## src/rtl/alu_rs_pkg.sv

```systemverilog
// Shared widths, reset/free constants and ALU opcodes for the ALU reservation station.
package alu_rs_pkg;

   localparam int unsigned RsSize = 8;
   localparam int unsigned DataW  = 32;
   localparam int unsigned TagW   = 4;
   localparam int unsigned NameW  = 5;
   localparam int unsigned OpW    = 6;

   typedef logic [DataW-1:0] data_bus_t;
   typedef logic [TagW-1:0]  tag_bus_t;
   typedef logic [NameW-1:0] name_bus_t;

   localparam data_bus_t DataFree = '0;
   localparam tag_bus_t  TagFree  = '0;
   localparam name_bus_t NameFree = '0;

   localparam logic Enable  = 1'b1;
   localparam logic Disable = 1'b0;

   localparam logic [OpW-1:0] AluAdd = 6'h01;
   localparam logic [OpW-1:0] AluSub = 6'h02;
   localparam logic [OpW-1:0] AluAnd = 6'h03;
   localparam logic [OpW-1:0] AluOr  = 6'h04;
   localparam logic [OpW-1:0] AluXor = 6'h05;
   localparam logic [OpW-1:0] AluSll = 6'h06;
   localparam logic [OpW-1:0] AluSrl = 6'h07;
   localparam logic [OpW-1:0] AluSlt = 6'h08;

endpackage

```

## src/rtl/alu_rs_lowbit_sel.sv

```systemverilog
// Lowest-set-bit picker: one-hot of the lowest request bit plus its binary index.
module lowbit_sel #(
   parameter int unsigned WIDTH = 8,
   localparam int unsigned IdxW = (WIDTH > 1) ? $clog2(WIDTH) : 1
) (
   input  logic [WIDTH-1:0] req,
   output logic [WIDTH-1:0] onehot,
   output logic [IdxW-1:0]  idx,
   output logic             any
);

   // Two's complement isolates the lowest set bit: x & -x.
   assign onehot = req & (~req + WIDTH'(1));
   assign any    = |req;

   always_comb begin
      idx = '0;
      for (int i = 0; i < WIDTH; i++) begin
         if (onehot[i]) idx = idx | IdxW'(i);
      end
   end

endmodule

```

## src/rtl/alu_rs.sv

```systemverilog
// ALU reservation station: holds decoded ops, snoops the CDB for operands, dispatches one per cycle.
module alu_rs
   import alu_rs_pkg::*;
#(
   parameter int unsigned RS_SIZE = RsSize,
   parameter int unsigned DATA_W  = DataW,
   parameter int unsigned TAG_W   = TagW,
   parameter int unsigned NAME_W  = NameW,
   parameter int unsigned OP_W    = OpW
) (
   input  logic              clk,
   input  logic              rst,
   input  logic              enIssue,
   input  logic [OP_W-1:0]   issueOp,
   input  logic [DATA_W-1:0] issueData1,
   input  logic [DATA_W-1:0] issueData2,
   input  logic [TAG_W-1:0]  issueTag1,
   input  logic [TAG_W-1:0]  issueTag2,
   input  logic [NAME_W-1:0] issueName,
   input  logic [TAG_W-1:0]  issueTag,
   output logic              rsFull,
   input  logic              enCDBWrt,
   input  logic [TAG_W-1:0]  CDBwrtTag,
   input  logic [DATA_W-1:0] CDBwrtData,
   output logic              aluEn,
   output logic [OP_W-1:0]   aluOp,
   output logic [DATA_W-1:0] aluSrc1,
   output logic [DATA_W-1:0] aluSrc2,
   output logic [NAME_W-1:0] aluName,
   output logic [TAG_W-1:0]  aluTag
);

   localparam int unsigned IdxW = (RS_SIZE > 1) ? $clog2(RS_SIZE) : 1;
   localparam logic [TAG_W-1:0]  TagFreeW  = TAG_W'(TagFree);
   localparam logic [DATA_W-1:0] DataFreeW = DATA_W'(DataFree);
   localparam logic [NAME_W-1:0] NameFreeW = NAME_W'(NameFree);

   logic [RS_SIZE-1:0] busy_q;
   logic [OP_W-1:0]    op_q   [RS_SIZE];
   logic [DATA_W-1:0]  v1_q   [RS_SIZE];
   logic [DATA_W-1:0]  v2_q   [RS_SIZE];
   logic [TAG_W-1:0]   q1_q   [RS_SIZE];
   logic [TAG_W-1:0]   q2_q   [RS_SIZE];
   logic [NAME_W-1:0]  name_q [RS_SIZE];
   logic [TAG_W-1:0]   tag_q  [RS_SIZE];

   logic [RS_SIZE-1:0] ready;
   logic [RS_SIZE-1:0] free_oh, rdy_oh;
   logic [IdxW-1:0]    free_idx, rdy_idx;
   logic               free_any, rdy_any;
   logic               do_issue;

   function automatic logic cdb_hit(input logic [TAG_W-1:0] t, input logic en,
                                    input logic [TAG_W-1:0] ctag);
      return en && (t == ctag) && (ctag != TagFreeW);
   endfunction

   always_comb begin
      ready = '0;
      for (int i = 0; i < RS_SIZE; i++) begin
         ready[i] = busy_q[i] && (q1_q[i] == TagFreeW) && (q2_q[i] == TagFreeW);
      end
   end

   lowbit_sel #(.WIDTH(RS_SIZE)) u_free_sel (
      .req    (~busy_q),
      .onehot (free_oh),
      .idx    (free_idx),
      .any    (free_any)
   );

   lowbit_sel #(.WIDTH(RS_SIZE)) u_rdy_sel (
      .req    (ready),
      .onehot (rdy_oh),
      .idx    (rdy_idx),
      .any    (rdy_any)
   );

   assign rsFull   = &busy_q;
   assign do_issue = enIssue && free_any;

   always_ff @(posedge clk) begin
      if (!rst) begin
         busy_q  <= '0;
         for (int i = 0; i < RS_SIZE; i++) begin
            q1_q[i] <= TagFreeW;
            q2_q[i] <= TagFreeW;
         end
         aluEn   <= Disable;
         aluOp   <= '0;
         aluSrc1 <= DataFreeW;
         aluSrc2 <= DataFreeW;
         aluName <= NameFreeW;
         aluTag  <= TagFreeW;
      end else begin
         // Issue targets a free slot and dispatch a ready (busy) slot, so the two never collide.
         busy_q <= (busy_q & ~rdy_oh) | (do_issue ? free_oh : '0);
         aluEn  <= rdy_any ? Enable : Disable;
         if (rdy_any) begin
            aluOp   <= op_q[rdy_idx];
            aluSrc1 <= v1_q[rdy_idx];
            aluSrc2 <= v2_q[rdy_idx];
            aluName <= name_q[rdy_idx];
            aluTag  <= tag_q[rdy_idx];
         end
         for (int i = 0; i < RS_SIZE; i++) begin
            if (do_issue && free_oh[i]) begin
               op_q[i]   <= issueOp;
               name_q[i] <= issueName;
               tag_q[i]  <= issueTag;
               if (cdb_hit(issueTag1, enCDBWrt, CDBwrtTag)) begin
                  v1_q[i] <= CDBwrtData;
                  q1_q[i] <= TagFreeW;
               end else begin
                  v1_q[i] <= issueData1;
                  q1_q[i] <= issueTag1;
               end
               if (cdb_hit(issueTag2, enCDBWrt, CDBwrtTag)) begin
                  v2_q[i] <= CDBwrtData;
                  q2_q[i] <= TagFreeW;
               end else begin
                  v2_q[i] <= issueData2;
                  q2_q[i] <= issueTag2;
               end
            end else if (busy_q[i]) begin
               if (cdb_hit(q1_q[i], enCDBWrt, CDBwrtTag)) begin
                  v1_q[i] <= CDBwrtData;
                  q1_q[i] <= TagFreeW;
               end
               if (cdb_hit(q2_q[i], enCDBWrt, CDBwrtTag)) begin
                  v2_q[i] <= CDBwrtData;
                  q2_q[i] <= TagFreeW;
               end
            end
         end
      end
   end

   // Upstream must hold off issue while the station is full.
   assert property (@(posedge clk) disable iff (!rst) !(enIssue && rsFull));

endmodule

```

## config.mk

```make
export PLATFORM = ihp-sg13g2
export DESIGN_NAME = alu_rs
export DESIGN_NICKNAME = d
export VERILOG_FILES = /design/src/rtl/alu_rs_pkg.sv /design/src/rtl/alu_rs_lowbit_sel.sv /design/src/rtl/alu_rs.sv
export SDC_FILE = /design/constraint.sdc
export NUM_CORES = 1
export LEC_CHECK = 0
export ABC_AREA = 1
export BUFFER_PORTS_ARGS = -buffer_cell sg13g2_buf_2
export CORE_MARGIN = 24
export CORE_UTILIZATION = 33
export DETAILED_ROUTE_END_ITERATION = 8
export GPL_TIMING_DRIVEN = 0
export SLEW_MARGIN = 20
export SYNTH_ARGS = -nofsm -noshare
export SYNTH_HDL_FRONTEND = slang
export SYNTH_SLANG_ARGS = --single-unit
```

## constraint.sdc

```tcl
create_clock -name clk -period 1.95 [get_ports clk]
set_input_delay 0.2925 -clock clk [delete_from_list [all_inputs] [get_ports clk]]
set_output_delay 0.2925 -clock clk [all_outputs]
set_load 0.01 [all_outputs]
```

# Word-level counts from Yosys, hierarchy flattened
# Memory sizes are Yosys's and may differ from the RTL's. A register that Yosys moved wholly into a read port is not among the register bits.
# Index checks and enable logic that the tools add are counted.
[totals]
reg_bits = 9
out_inout_bits = 81
wordCells = 581
memories = 7
ramBits = 696
[mem_list]
columns = ["name", "depth", "width", "read_ports", "rd_clocked_by_memory_dff", "wr", "line_no", "rtl"]
rows = [
  ["v1_q", 8, 32, 1, 1, 8, "alu_rs.sv:40", "logic [DATA_W-1:0] v1_q [RS_SIZE];"],
  ["v2_q", 8, 32, 1, 1, 8, "alu_rs.sv:41", "logic [DATA_W-1:0] v2_q [RS_SIZE];"],
  ["op_q", 8, 6, 1, 1, 1, "alu_rs.sv:39", "logic [OP_W-1:0] op_q [RS_SIZE];"],
  ["name_q", 8, 5, 1, 1, 1, "alu_rs.sv:44", "logic [NAME_W-1:0] name_q [RS_SIZE];"],
  ["q1_q", 8, 4, 8, 0, 8, "alu_rs.sv:42", "logic [TAG_W-1:0] q1_q [RS_SIZE];"],
  ["q2_q", 8, 4, 8, 0, 8, "alu_rs.sv:43", "logic [TAG_W-1:0] q2_q [RS_SIZE];"],
  ["+1 memories", "n/a", "n/a", "n/a", "n/a", "n/a", "n/a", ""],
]
[op_classes]
n_reduce_logical = 107
eq_ne = 18
mux = 357
add_sub_neg = 2
bitwise_logic = 88
[ops]
columns = ["cell", "count"]
rows = [
  ["$mux W32", 32],
  ["$mux W1", 228],
  ["$mux W4", 55],
  ["$or A1 B1 Y1", 80],
  ["$mux W3", 25],
  ["$eq A4 B4 Y1", 18],
  ["$logic_not A4 Y1", 16],
  ["$logic_and A1 B1 Y1", 61],
  ["$mux W6", 7],
  ["$reduce_or A6 Y1", 7],
  ["$mux W5", 7],
  ["$reduce_or A5 Y1", 7],
  ["$not A8 Y8", 4],
  ["$reduce_or A4 Y1", 7],
  ["$and A8 B8 Y8", 3],
  ["$add A8 B1 Y8 const B", 2],
  ["$reduce_or A8 Y1", 2],
  ["$mux W8", 1],
  ["$or A8 B8 Y8", 1],
  ["$reduce_and A8 Y1", 1],
  ["$logic_not A1 Y1", 5],
  ["$mux W2", 2],
  ["$reduce_bool A4 Y1", 1],
]

# Longest topological paths before layout
# Gate-level depths: netlist of run 1.
[logic_depth]
ltp_word = 16
depth_mapped = 18
ltp_nobuf = 14

# By module
# A second synthesis of run 1 with hierarchy kept.
[unflattened]
cells_unflattened = 6214
area_unflattened_um2 = 87998.4
[modules_own_cells]
columns = ["mod", "cells_per_inst", "n_inst", "area_each_um2"]
rows = [
  ["alu_rs", 6162, 1, 87544.8],
  ["lowbit_sel", 26, 2, 226.8],
]

# Least setup slack after synthesis of run 1
# OpenSTA, ideal clock, no wires.
[synth_path]
kind = "input port to flip-flop"
start = "input port CDBwrtTag[3]"
end = "memory v2_q[1][5] (netlist name)"
n_path_buf = 7
arrival_ps = 1432
path_stages = 15
slack_ps = 400
cell_sequence = "buf_4 inv_1 nand3_1 buf_2 buf_8 nand4_1 nor3_1 buf_4 nor2_1 buf_4 inv_2 buf_8 buf_4 nand3_1 nand2_1"
[synth_lines]
columns = ["item", "line_no", "rtl"]
rows = [
  ["from (decl)", "alu_rs.sv:23", "input logic [TAG_W-1:0] CDBwrtTag,"],
  ["to (decl)", "alu_rs.sv:41", ""],
]

# Final worst setup path of run 1
[layout_path]
start = "register busy_q[2]"
end = "register aluSrc1[12], read port of v1_q"
[layout_via]
elab_chain_cells = 11
elab_cells_between_ends = 12
[layout_lines]
columns = ["item", "line_no", "rtl"]
rows = [
  ["from (decl)", "alu_rs.sv:38", "logic [RS_SIZE-1:0] busy_q;"],
  ["from (signal assigned)", "alu_rs.sv:97", "busy_q <= (busy_q & ~rdy_oh) | (do_issue ? free_oh : '0);"],
  ["$logic_and A1 B1 Y1 * (2 in series)", "alu_rs.sv:61", "ready[i] = busy_q[i] && (q1_q[i] == TagFreeW) && (q2_q[i] == TagFreeW);"],
  ["$not A8 Y8", "alu_rs_lowbit_sel.sv:13", "assign onehot = req & (~req + WIDTH'(1));"],
  ["$add A8 B1 Y8", "alu_rs_lowbit_sel.sv:13", ""],
  ["$and A8 B8 Y8", "alu_rs_lowbit_sel.sv:13", ""],
  ["$mux W2 (2 in series)", "alu_rs_lowbit_sel.sv:19", "if (onehot[i]) idx = idx | IdxW'(i);"],
  ["$mux W3 (4 in series)", "alu_rs_lowbit_sel.sv:19", ""],
  ["to (decl)", "alu_rs.sv:27", "output logic [DATA_W-1:0] aluSrc1,"],
]
# Every way passes the cells marked *; elsewhere a longest branch is shown, timed or not.
# A chain may end at the register's enable or synchronous reset.

==> results of run 1 <==
==> routing by layer <==
layer   part of all wire  routed length (um)  track usage  vias up
Metal5             0.017                5460      0.00463        -
Metal4              0.13               43300       0.0326      275
Metal3              0.44              145000        0.219     3801
Metal2              0.41              137000        0.284    23191
Metal1                 -                   -            -    21998
==> synth_stat cells, types with 5 or more instances <==
library cell     n
nand2_1       1352
dfrbpq_1       784
nand3_1        705
nor2b_1        462
a22oi_1        450
o21ai_1        347
inv_1          292
nor2_1         282
nand2b_1       196
buf_4          176
buf_2          171
buf_1          164
buf_8          104
a21oi_1         85
nand3b_1        33
xnor2_1         32
xor2_1          32
inv_2           23
nand4_1         11
nor4_1          11
nor3_1          10
nor3_2           8
nand2_2          7
nor2_2           5
==> timing repair <==
item                       4_1_cts  5_1_grt
hold endpoints to repair        16        2
setup endpoints to repair      666      625
pin swaps                       44      174
setup buffers                   71      143
hold buffers                     8        2
resized for setup              746      767
==> worst max-delay path: stages, from the launching register on <==
cell and delay, ns:
dfrbpq_2 0.22, inv_1 0.08, or3_1 0.16, nor2_2 0.11, buf_2 0.11, inv_2 0.04, buf_2 0.07, nand3_1 0.06
nand2_1 0.08, nor2_2 0.07, nand2_2 0.10, buf_8 0.13, buf_16 0.08, buf_16 0.08, buf_16 0.08, buf_16 0.08
buf_1 0.07, nand2_1 0.04, nand3_1 0.06, nor2b_2 0.09, nor2_1 0.08
==> layout make-up <==
cell class,count,area share
clock buffer,129,0.0530
multi-input combinational,4038,0.330
tie,784,0.0515
buffer,600,0.0884
antenna,8,0.000394
timing repair buffer,761,0.112
sequential,784,0.348
inverter,318,0.0169
==> final timing paths <==
| kind | startpoint | to | slack, ns | cells after the start |
|---|---|---|---|---|
| worst max-delay path | busy_q[2] | aluSrc1[12] | -0.10 | 20 |
| worst max register to register | busy_q[2] | aluSrc1[12] | -0.10 | 20 |
| worst min-delay path | issueOp[3] | op_q[6][3] | 0.11 | 3 |
| worst min register to register | op_q[2][2] | op_q[2][2] | 0.29 | 2 |
==> sequential cells by signal, indices dropped and copies added, names as in the netlist, 4 cells and up <==
signal	count
name_q	40
aluSrc2	32
aluName	5
aluOp	6
v1_q	256
aluSrc1	32
q1_q	32
v2_q	256
busy_q	8
q2_q	32
aluTag	4
tag_q	32
op_q	48
==> report_power, final <==
part	switching [mW]	internal, mW	total [mW]
combinational	3.84	2.86	6.70
clock	5.40	9.59	15.0
sequential	0.665	24.1	24.8
total	9.91	36.6	46.5
==> stage by stage <==
| step | worst slack, ns | TNS, ns | hold WS, ns |
|---|---|---|---|
| finish | -0.103 | -1.91 | 0.108 |
| detailed placement | -1.41 | -676.36 | 0.279 |
| CTS | -0.00568 | -0.00730 | 0.00885 |
| floorplan | 0.400 | 0 | 0.265 |
| global route | -0.221 | -13.55 | 0.00686 |
| global placement | -0.383 | -99.43 | 0.275 |
==> kinds of logic (layout without fill, tap and decap cells) <==
group / after synthesis / after routing / synth area share
buffers and inverters: 936 / 1808 / 0.116
XOR/XNOR: 64 / 64 / 0.0112
flip-flops: 784 / 784 / 0.462
other: 1 / 792 / 0.0000873
AND/OR/NAND/NOR: 3091 / 3091 / 0.305
AO/OA/AOI/OAI: 883 / 883 / 0.106
==> impl_metrics.csv, run 1 <==
group,metric,value,unit
run_status,status,"finished with violations",
run_status,violations,"max-fanout violations, negative setup slack",
floorplan,rows,132,
logic_synthesis,yosysWarnings,1,
logic_synthesis,ys_seq_area_frac,0.462,
sta,setup_viol,55,
worst_setup_path,cp-start-kind,"flop",
pwr,peakVddDrop,18.4,mV
placed_design,post-dp-hpwl,260000,um
placed_design,dpl-instance-area,93000,sq um
routing,dr.pass1.iters,5,
clock_tree,clkLatencyLatePin,0.38,ns
finish,multi_input_area,36400,sq um
clock_tree,cts_root_buffer,"buf_16",
routing,drt_iter0_drc,5139,
sta,fmax,487,MHz
worst_setup_path,cp_data_arrival_time,2.29,ns
grt,grt_pass1_vias,44646,
sta,fin_ws,-0.103,ns
worst_setup_path,path_max_fanout,8,
floorplan,coreArea,251000,sq um
sta,rsz0062_at_grt,"yes",
floorplan,taps,0,
placed_design,gp_congestion,0.535,
grt,grt_overflow_total,0,
floorplan,die-area,303000,sq um
finish,nNetsFinal,7529,
pwr,power.density,421,nW/um^2
routing,vias,49265,
floorplan,ioPinCount,208,
clock_tree,cts_sinks,784,
logic_synthesis,yosysTopAreaCellShare,0.462,
routing,wl_per_cell,44.5,um
logic_synthesis,synth_ff_type,"dfrbpq_1",
finish,layout-drive-gt1-share,0.205,
min_path,hp-class,"in2reg",
sta,finalClockSkew,0.0180,ns
grt,antenna_found_initial,18,
finish,fin_area,110000,sq um
grt,grt_pass1_wl,429000,um
clock_tree,clk_pin_slew,0.03,ns
grt,grt_max_degree,17,
clock_tree,cts-htree-levels,4,
logic_synthesis,synthTopCellsByArea,"dfrbpq_1, nand2_1, nand3_1",
sta,hold_viol,0,
sta,worst_slew_pin_slew,0.527,ns
sta,finalCriticalPeriod,2.05,ns
sta,slew_violations,0,
flow_run,max_cap_violations,0,
routing,ant_nets,0,
finish,layoutNonFillerInstCount,7422,
logic_synthesis,ys_seq_elements,784,
logic_synthesis,synth_area_per_cell,14.4,sq um
clock_tree,clk_path_buf_depth,3,
clock_tree,cts_tree,"built",
routing,vias_per_cell,6.64,
finish,fillers,15002,
logic_synthesis,syn_area,83200,sq um
worst_setup_path,worstSetupPathType,"reg2reg",
floorplan,start_util,0.332,
logic_synthesis,yosys.area.top_type,"dfrbpq_1",
clock_tree,cts_inserted_buffers,115,
grt,grt_use_total,0.133,
finish,areaGrowthSynthToFinish,32.7,%
worst_setup_path,critPathCaptureType,"flop",
finish,utilization,0.441,
logic_synthesis,yosysUniqueCellTypes,33,
pwr,p_total,46.5,mW
finish,layout_common_cells,"nand2_1, tiehi, dfrbpq_1",
pwr,leakagePower,9580,nW
floorplan,fp.dieW,550,um
sta,drv_fanout,1,
sta,slew_headroom,0.790,
routing,drc,0,
logic_synthesis,syn_inst,5759,
placed_design,dpl.cell_count,7089,
worst_setup_path,cp.required,2.19,ns
finish,final-seq-area,38500,sq um
sta,fin_crit_sh,1.05,
finish,layout_commonest_cell,"nand2_1",
routing,routed_wl,330000,um
floorplan,dieHeight,550,um
placed_design,placement.io_buffers,105,
Note: power is estimated with default switching activity, not from simulation.
==> run 2, diff against run 1 <==
--- a/config.mk
+++ b/config.mk
@@ -10,8 +10,8 @@
 export CORE_MARGIN = 24
 export CORE_UTILIZATION = 33
 export DETAILED_ROUTE_END_ITERATION = 8
-export GPL_TIMING_DRIVEN = 0
 export SLEW_MARGIN = 20
 export SYNTH_ARGS = -nofsm -noshare
 export SYNTH_HDL_FRONTEND = slang
+export SYNTH_HIERARCHICAL = 1
 export SYNTH_SLANG_ARGS = --single-unit
==> impl_metrics.csv, run 2 <==
group,metric,value,unit
sta,drv_fanout,1,
min_path,worstHoldStart,"issueOp[5]",
worst_setup_path,r2r-start,"q2_q[0][2]",
finish,largestRegisters,"v1_q (256), v2_q (256), op_q (48)",
routing,drc,0,
logic_synthesis,synth_area_per_cell,14.2,sq um
placed_design,gp_congestion,0.514,
sta,rsz0062_at_grt,"yes",
placed_design,place_ws,-0.407,ns
worst_setup_path,r2r_end,"aluOp[2]",
min_path,min_to,"op_q[4][5]",
routing,ant_nets,0,
worst_setup_path,cp.required,2.21,ns
sta,finalClockSkew,0.0164,ns
finish,layout_commonest_cell,"nand2_1",
routing,vias_per_cell,5.90,
sta,worst_slew_pin_slew,0.380,ns
finish,layout_common_cells,"nand2_1, nand3_1, tiehi",
min_path,hp-class,"in2reg",
pwr,peakVddDrop,62.7,mV
min_path,hold_path_depth,3,
routing,drt_iter0_drc,3240,
worst_setup_path,cp_data_arrival_time,2.30,ns
logic_synthesis,syn_inst,6208,
clock_tree,cts_tree,"built",
pwr,power.density,411,nW/um^2
placed_design,placement.io_buffers,207,
worst_setup_path,cp-start-kind,"flop",
floorplan,start_util,0.334,
floorplan,ioPinCount,208,
routing,wl_per_cell,31.4,um
worst_setup_path,path_max_fanout,8,
clock_tree,clkLatencyLatePin,0.38,ns
worst_setup_path,critPathCaptureType,"flop",
floorplan,coreArea,263000,sq um
worst_setup_path,ff2ff_path_depth,19,
logic_synthesis,yosysWarnings,5,
pwr,leakagePower,10300,nW
finish,layout-drive-gt1-share,0.186,
clock_tree,clk_path_buf_depth,3,
routing,routed_wl,247000,um
sta,fmax,491,MHz
sta,setup_viol,70,
sta,fin_crit_sh,1.04,
floorplan,fp.dieW,564,um
grt,grt_overflow_total,0,
floorplan,taps,0,
grt,grt_use_total,0.0970,
clock_tree,cts_root_buffer,"buf_16",
grt,grt_pass1_vias,45344,
finish,layoutNonFillerInstCount,7873,
run_status,violations,"max-fanout violations, negative setup slack",
sta,slew_violations,0,
flow_run,max_cap_violations,0,
clock_tree,cts-htree-levels,4,
floorplan,dieHeight,564,um
placed_design,dpl.cell_count,7643,
sta,finalCriticalPeriod,2.04,ns
sta,slew_headroom,0.849,
clock_tree,cts_inserted_buffers,115,
sta,fin_ws,-0.0862,ns
floorplan,rows,135,
finish,fillers,16239,
clock_tree,cts_sinks,784,
finish,areaGrowthSynthToFinish,23.9,%
finish,utilization,0.414,
grt,grt_max_degree,17,
routing,vias,46430,
placed_design,dpl-instance-area,98100,sq um
routing,dr.pass1.iters,5,
floorplan,die-area,318000,sq um
finish,nNetsFinal,7986,
placed_design,post-dp-hpwl,190000,um
worst_setup_path,rrSetupSlack,-0.09,ns
finish,fin_area,109000,sq um
grt,grt_pass1_wl,355000,um
logic_synthesis,syn_area,88000,sq um
pwr,p_total,44.7,mW
sta,hold_viol,0,
worst_setup_path,worstSetupPathType,"reg2reg",
grt,antenna_found_initial,0,
run_status,status,"finished with violations",
clock_tree,clk_pin_slew,0.02,ns
run 2: cell types whose count changed in the layout (fill, tap and decap cells not counted), moves of 125 or more:
cell	before	now
nor2b_1	339	3
nand2_2	102	285
o21ai_1	347	521
nor2_1	182	44
a22oi_1	450	1
a21oi_2	11	153
nand2_1	1257	1783
nor2b_2	125	0
nand2b_1	195	7
nand3_1	705	1171
inv_1	283	469
a21oi_1	74	268
run 2: per-stage QoR:
| stage | TNS, ns | hold slack, ns |
|---|---|---|
| 2_1_floorplan | 0 | 0.267 |
| 5_1_grt | -16.42 | 0.00796 |
| 3_5_place_dp | -23.89 | 0.281 |
| 3_3_place_gp | -10.67 | 0.279 |
| 4_1_cts | -4.90 | 0.00259 |
| 6_report | -2.21 | 0.139 |
run 2: where the power goes:
part | switching (mW) | internal, mW
Clock | 5.22 | 9.59
Sequential | 0.662 | 24.1
Combinational | 3.02 | 2.18
run 2: critical path, cell delays in order, from the launching register on:
cell	delay, ns
dfrbpq_1	0.19
nor4_2	0.16
nand3b_1	0.14
nor4_2	0.20
nor2_2	0.07
nand3_1	0.10
nor3_2	0.06
nor2_2	0.07
nand2_2	0.11
inv_4	0.05
buf_16	0.10
buf_16	0.08
buf_16	0.06
buf_16	0.08
buf_16	0.08
a21oi_2	0.03
o21ai_1	0.07
nand3_1	0.14
nand2_2	0.06
a21oi_2	0.05
run 2: layout make-up:
| class | count | area, sq um | share of cell area |
|---|---|---|---|
| flip-flops and latches | 784 | 38400 | 0.353 |
| multi-input cells | 4359 | 38200 | 0.350 |
| repair buffers | 1297 | 17800 | 0.163 |
| clock buffers | 129 | 5850 | 0.0537 |
| tie cells | 784 | 5690 | 0.0522 |
| inverters | 518 | 3060 | 0.0281 |
| diodes | 2 | 10.9 | 0.0000999 |
run 2: how the worst max path moves through the flow:
stage           startpoint           to  slack, ns  cells after the start
6_report        q2_q[0][2]     aluOp[2]      -0.09                     19
5_1_grt         q2_q[0][2]  aluSrc1[13]      -0.25                     17
4_1_cts        q1_q[0][15]  aluSrc1[11]      -0.11                     19
3_5_place_dp   q1_q[0][11]  aluSrc1[19]      -0.41                     18
3_3_place_gp    q1_q[0][6]  aluSrc1[20]      -0.30                     16
2_1_floorplan   q1_q[0][3]  aluSrc1[25]        0.1                     18
run 2: layer usage:
metal   up-vias  routed length, um  GRT usage
Metal1    23261                  -          -
Metal2    21417             120000      0.223
Metal5        -                136          0
Metal3     1728             115000      0.166
Metal4       24              12500    0.00415
run 2: repair_timing:
item	in CTS	in global routing
pin swaps	97	150
hold buffers	15	0
setup buffers	58	49
setup endpoints to repair	294	389
endpoints found under the hold margin	16	0
gates resized for setup	269	241
==> run 3, diff against run 2 <==
--- a/config.mk
+++ b/config.mk
@@ -10,6 +10,7 @@
 export CORE_MARGIN = 24
 export CORE_UTILIZATION = 33
 export DETAILED_ROUTE_END_ITERATION = 8
+export SETUP_SLACK_MARGIN = 0.15
 export SLEW_MARGIN = 20
 export SYNTH_ARGS = -nofsm -noshare
 export SYNTH_HDL_FRONTEND = slang
==> impl_metrics.csv, run 3 (synthesis gave the netlist of run 2 again) <==
group,metric,value,unit
clock_tree,cts-htree-levels,4,
grt,antenna_found_initial,2,
clock_tree,clk_pin_slew,0.03,ns
floorplan,rows,135,
clock_tree,cts_inserted_buffers,115,
sta,slew_headroom,0.836,
sta,slew_violations,0,
pwr,switching_power,8.77,mW
routing,drc,0,
sta,worst_slew_pin_slew,0.412,ns
pwr,swShare,0.197,
sta,setup-tns-final,-4.48,ns
grt,grt_pass1_wl,352000,um
flow_run,max_cap_violations,0,
grt,grt_use_total,0.0964,
placed_design,placement.io_buffers,207,
sta,fin_crit_sh,1.09,
grt,grt_pass1_vias,45291,
sta,finalCriticalPeriod,2.12,ns
sta,finalClockSkew,0.0186,ns
clock_tree,clkLatencyLatePin,0.39,ns
worst_setup_path,cp_data_arrival_time,2.38,ns
pwr,seq_power_share,0.555,
finish,layout_commonest_cell,"nand2_1",
floorplan,die-area,318000,sq um
worst_setup_path,critPathCaptureType,"flop",
placed_design,post-dp-hpwl,191000,um
worst_setup_path,path_max_fanout,3,
sta,drv_fanout,1,
floorplan,fp.dieW,564,um
grt,grt_max_degree,17,
routing,metal3_length,114000,um
clock_tree,cts_root_buffer,"buf_16",
routing,vias_per_cell,5.94,
finish,nNetsFinal,8003,
finish,areaGrowthSynthToFinish,23.2,%
finish,layout_common_cells,"nand2_1, nand3_1, tiehi",
floorplan,taps,0,
routing,vias,46850,
routing,ant_nets,0,
grt,grt_overflow_total,0,
floorplan,start_util,0.334,
placed_design,gp_congestion,0.507,
pwr,leakagePower,10300,nW
clock_tree,clk_path_buf_depth,3,
sta,setup_viol,79,
pwr,cell_internal_pwr,35.8,mW
sta,hold_viol,0,
worst_setup_path,cp.required,2.21,ns
routing,wl_metal2,117000,um
pwr,power.density,411,nW/um^2
sta,fmax,472,MHz
floorplan,coreArea,263000,sq um
sta,hold-worst-slack,0.148,ns
finish,diodes,0,
finish,layout-drive-gt1-share,0.181,
pwr,p_total,44.6,mW
floorplan,dieHeight,564,um
routing,dr.pass1.iters,5,
worst_setup_path,cp-start-kind,"flop",
pwr,power_frac_clock,0.331,
worst_setup_path,worstSetupPathType,"reg2reg",
routing,wl_per_cell,31.3,um
min_path,hp-class,"in2reg",
clock_tree,cts_tree,"built",
sta,fin_ws,-0.170,ns
run_status,status,"finished with violations",
routing,drt_iter0_drc,3173,
sta,rsz0062_at_grt,"yes",
routing,routed_wl,247000,um
routing,metal4_length,15400,um
run_status,violations,"max-fanout violations, negative setup slack",
floorplan,ioPinCount,208,
finish,largestRegisters,"v1_q (256), v2_q (256), op_q (48)",
pwr,peakVddDrop,14.0,mV
clock_tree,cts_sinks,784,
pwr,comb_power_share,0.113,
## run 3: cell count changes in the layout (fill, tap and decap cells not counted), sizes merged
cell | before | now
dlygate4sd3 | 15 | 14
buf | 1411 | 1429
antennanp | 2 | 0
## run 3: final timing paths
check / start / endpoint / slack, ns / cells past startpoint
hold / removal: issueOp[0] / op_q[4][0] / 0.15 / 3
hold reg to reg: v2_q[2][27] / v2_q[2][27] / 0.29 / 2
setup / recovery: q1_q[0][11] / busy_q[4] / -0.17 / 23
setup reg to reg: q1_q[0][11] / busy_q[4] / -0.17 / 23
## run 3: worst max-delay path: stages (launching register included)
cell	delay (ns)
dfrbpq_1	0.19
nor4_2	0.16
nand3b_1	0.11
buf_4	0.10
nor4_2	0.13
inv_1	0.06
nand3_1	0.07
buf_1	0.10
buf_1	0.09
buf_1	0.07
buf_1	0.06
buf_1	0.07
buf_1	0.07
buf_1	0.06
buf_1	0.07
buf_1	0.07
buf_2	0.08
buf_8	0.07
buf_8	0.07
buf_8	0.06
buf_8	0.06
buf_8	0.06
nor2_2	0.03
o21ai_1	0.07
## run 3: layer usage
layer	GRT usage	vias up	share of wire
Metal1	-	23287	-
Metal2	0.220	21549	0.47
Metal3	0.165	1949	0.46
Metal4	0.00518	65	0.062
Metal5	0.000200	-	0.0020
## run 3: area by class of cell
class                           count  area [sq um]
Inverter                          518          3110
Timing Repair Buffer             1314         17400
Tie cell                          784          5690
Fill cell                       16294        155000
Sequential cell                   784         38400
Clock buffer                      129          5850
Multi-Input combinational cell   4359         37900
## run 3: power by group through the flow
stage               Combinational, mW  Clock (mW)  Sequential (mW)
CTS                              4.64        14.8             24.7
detailed placement               4.50           0             24.9
global route                     5.60        15.4             24.8
floorplan                        2.85           0             24.7
global placement                 4.43           0             24.9
finish                           5.05        14.8             24.7
## run 3: what timing repair did
item / in CTS / in global routing
hold buffers: 9 / 5
pin swaps: 33 / 118
gates cloned: 0 / 0
endpoints found under the hold margin: 9 / 5
setup endpoints to repair: 444 / 670
setup buffers: 36 / 58
resized for setup: 180 / 354
## run 3: through the flow
| step | worst slack, ns | cells | cell area (sq um) | util |
|---|---|---|---|---|
| 2_1_floorplan | 0.180 | 6991 | 93700 | - |
| 3_3_place_gp | -0.146 | 7646 | 97700 | 0.371 |
| 3_5_place_dp | -0.389 | 7652 | 97800 | 0.371 |
| 4_1_cts | -0.0386 | 7825 | 105000 | 0.399 |
| 5_1_grt | -0.274 | 7888 | 108000 | 0.412 |
| 6_report | -0.170 | 7888 | 108000 | 0.412 |
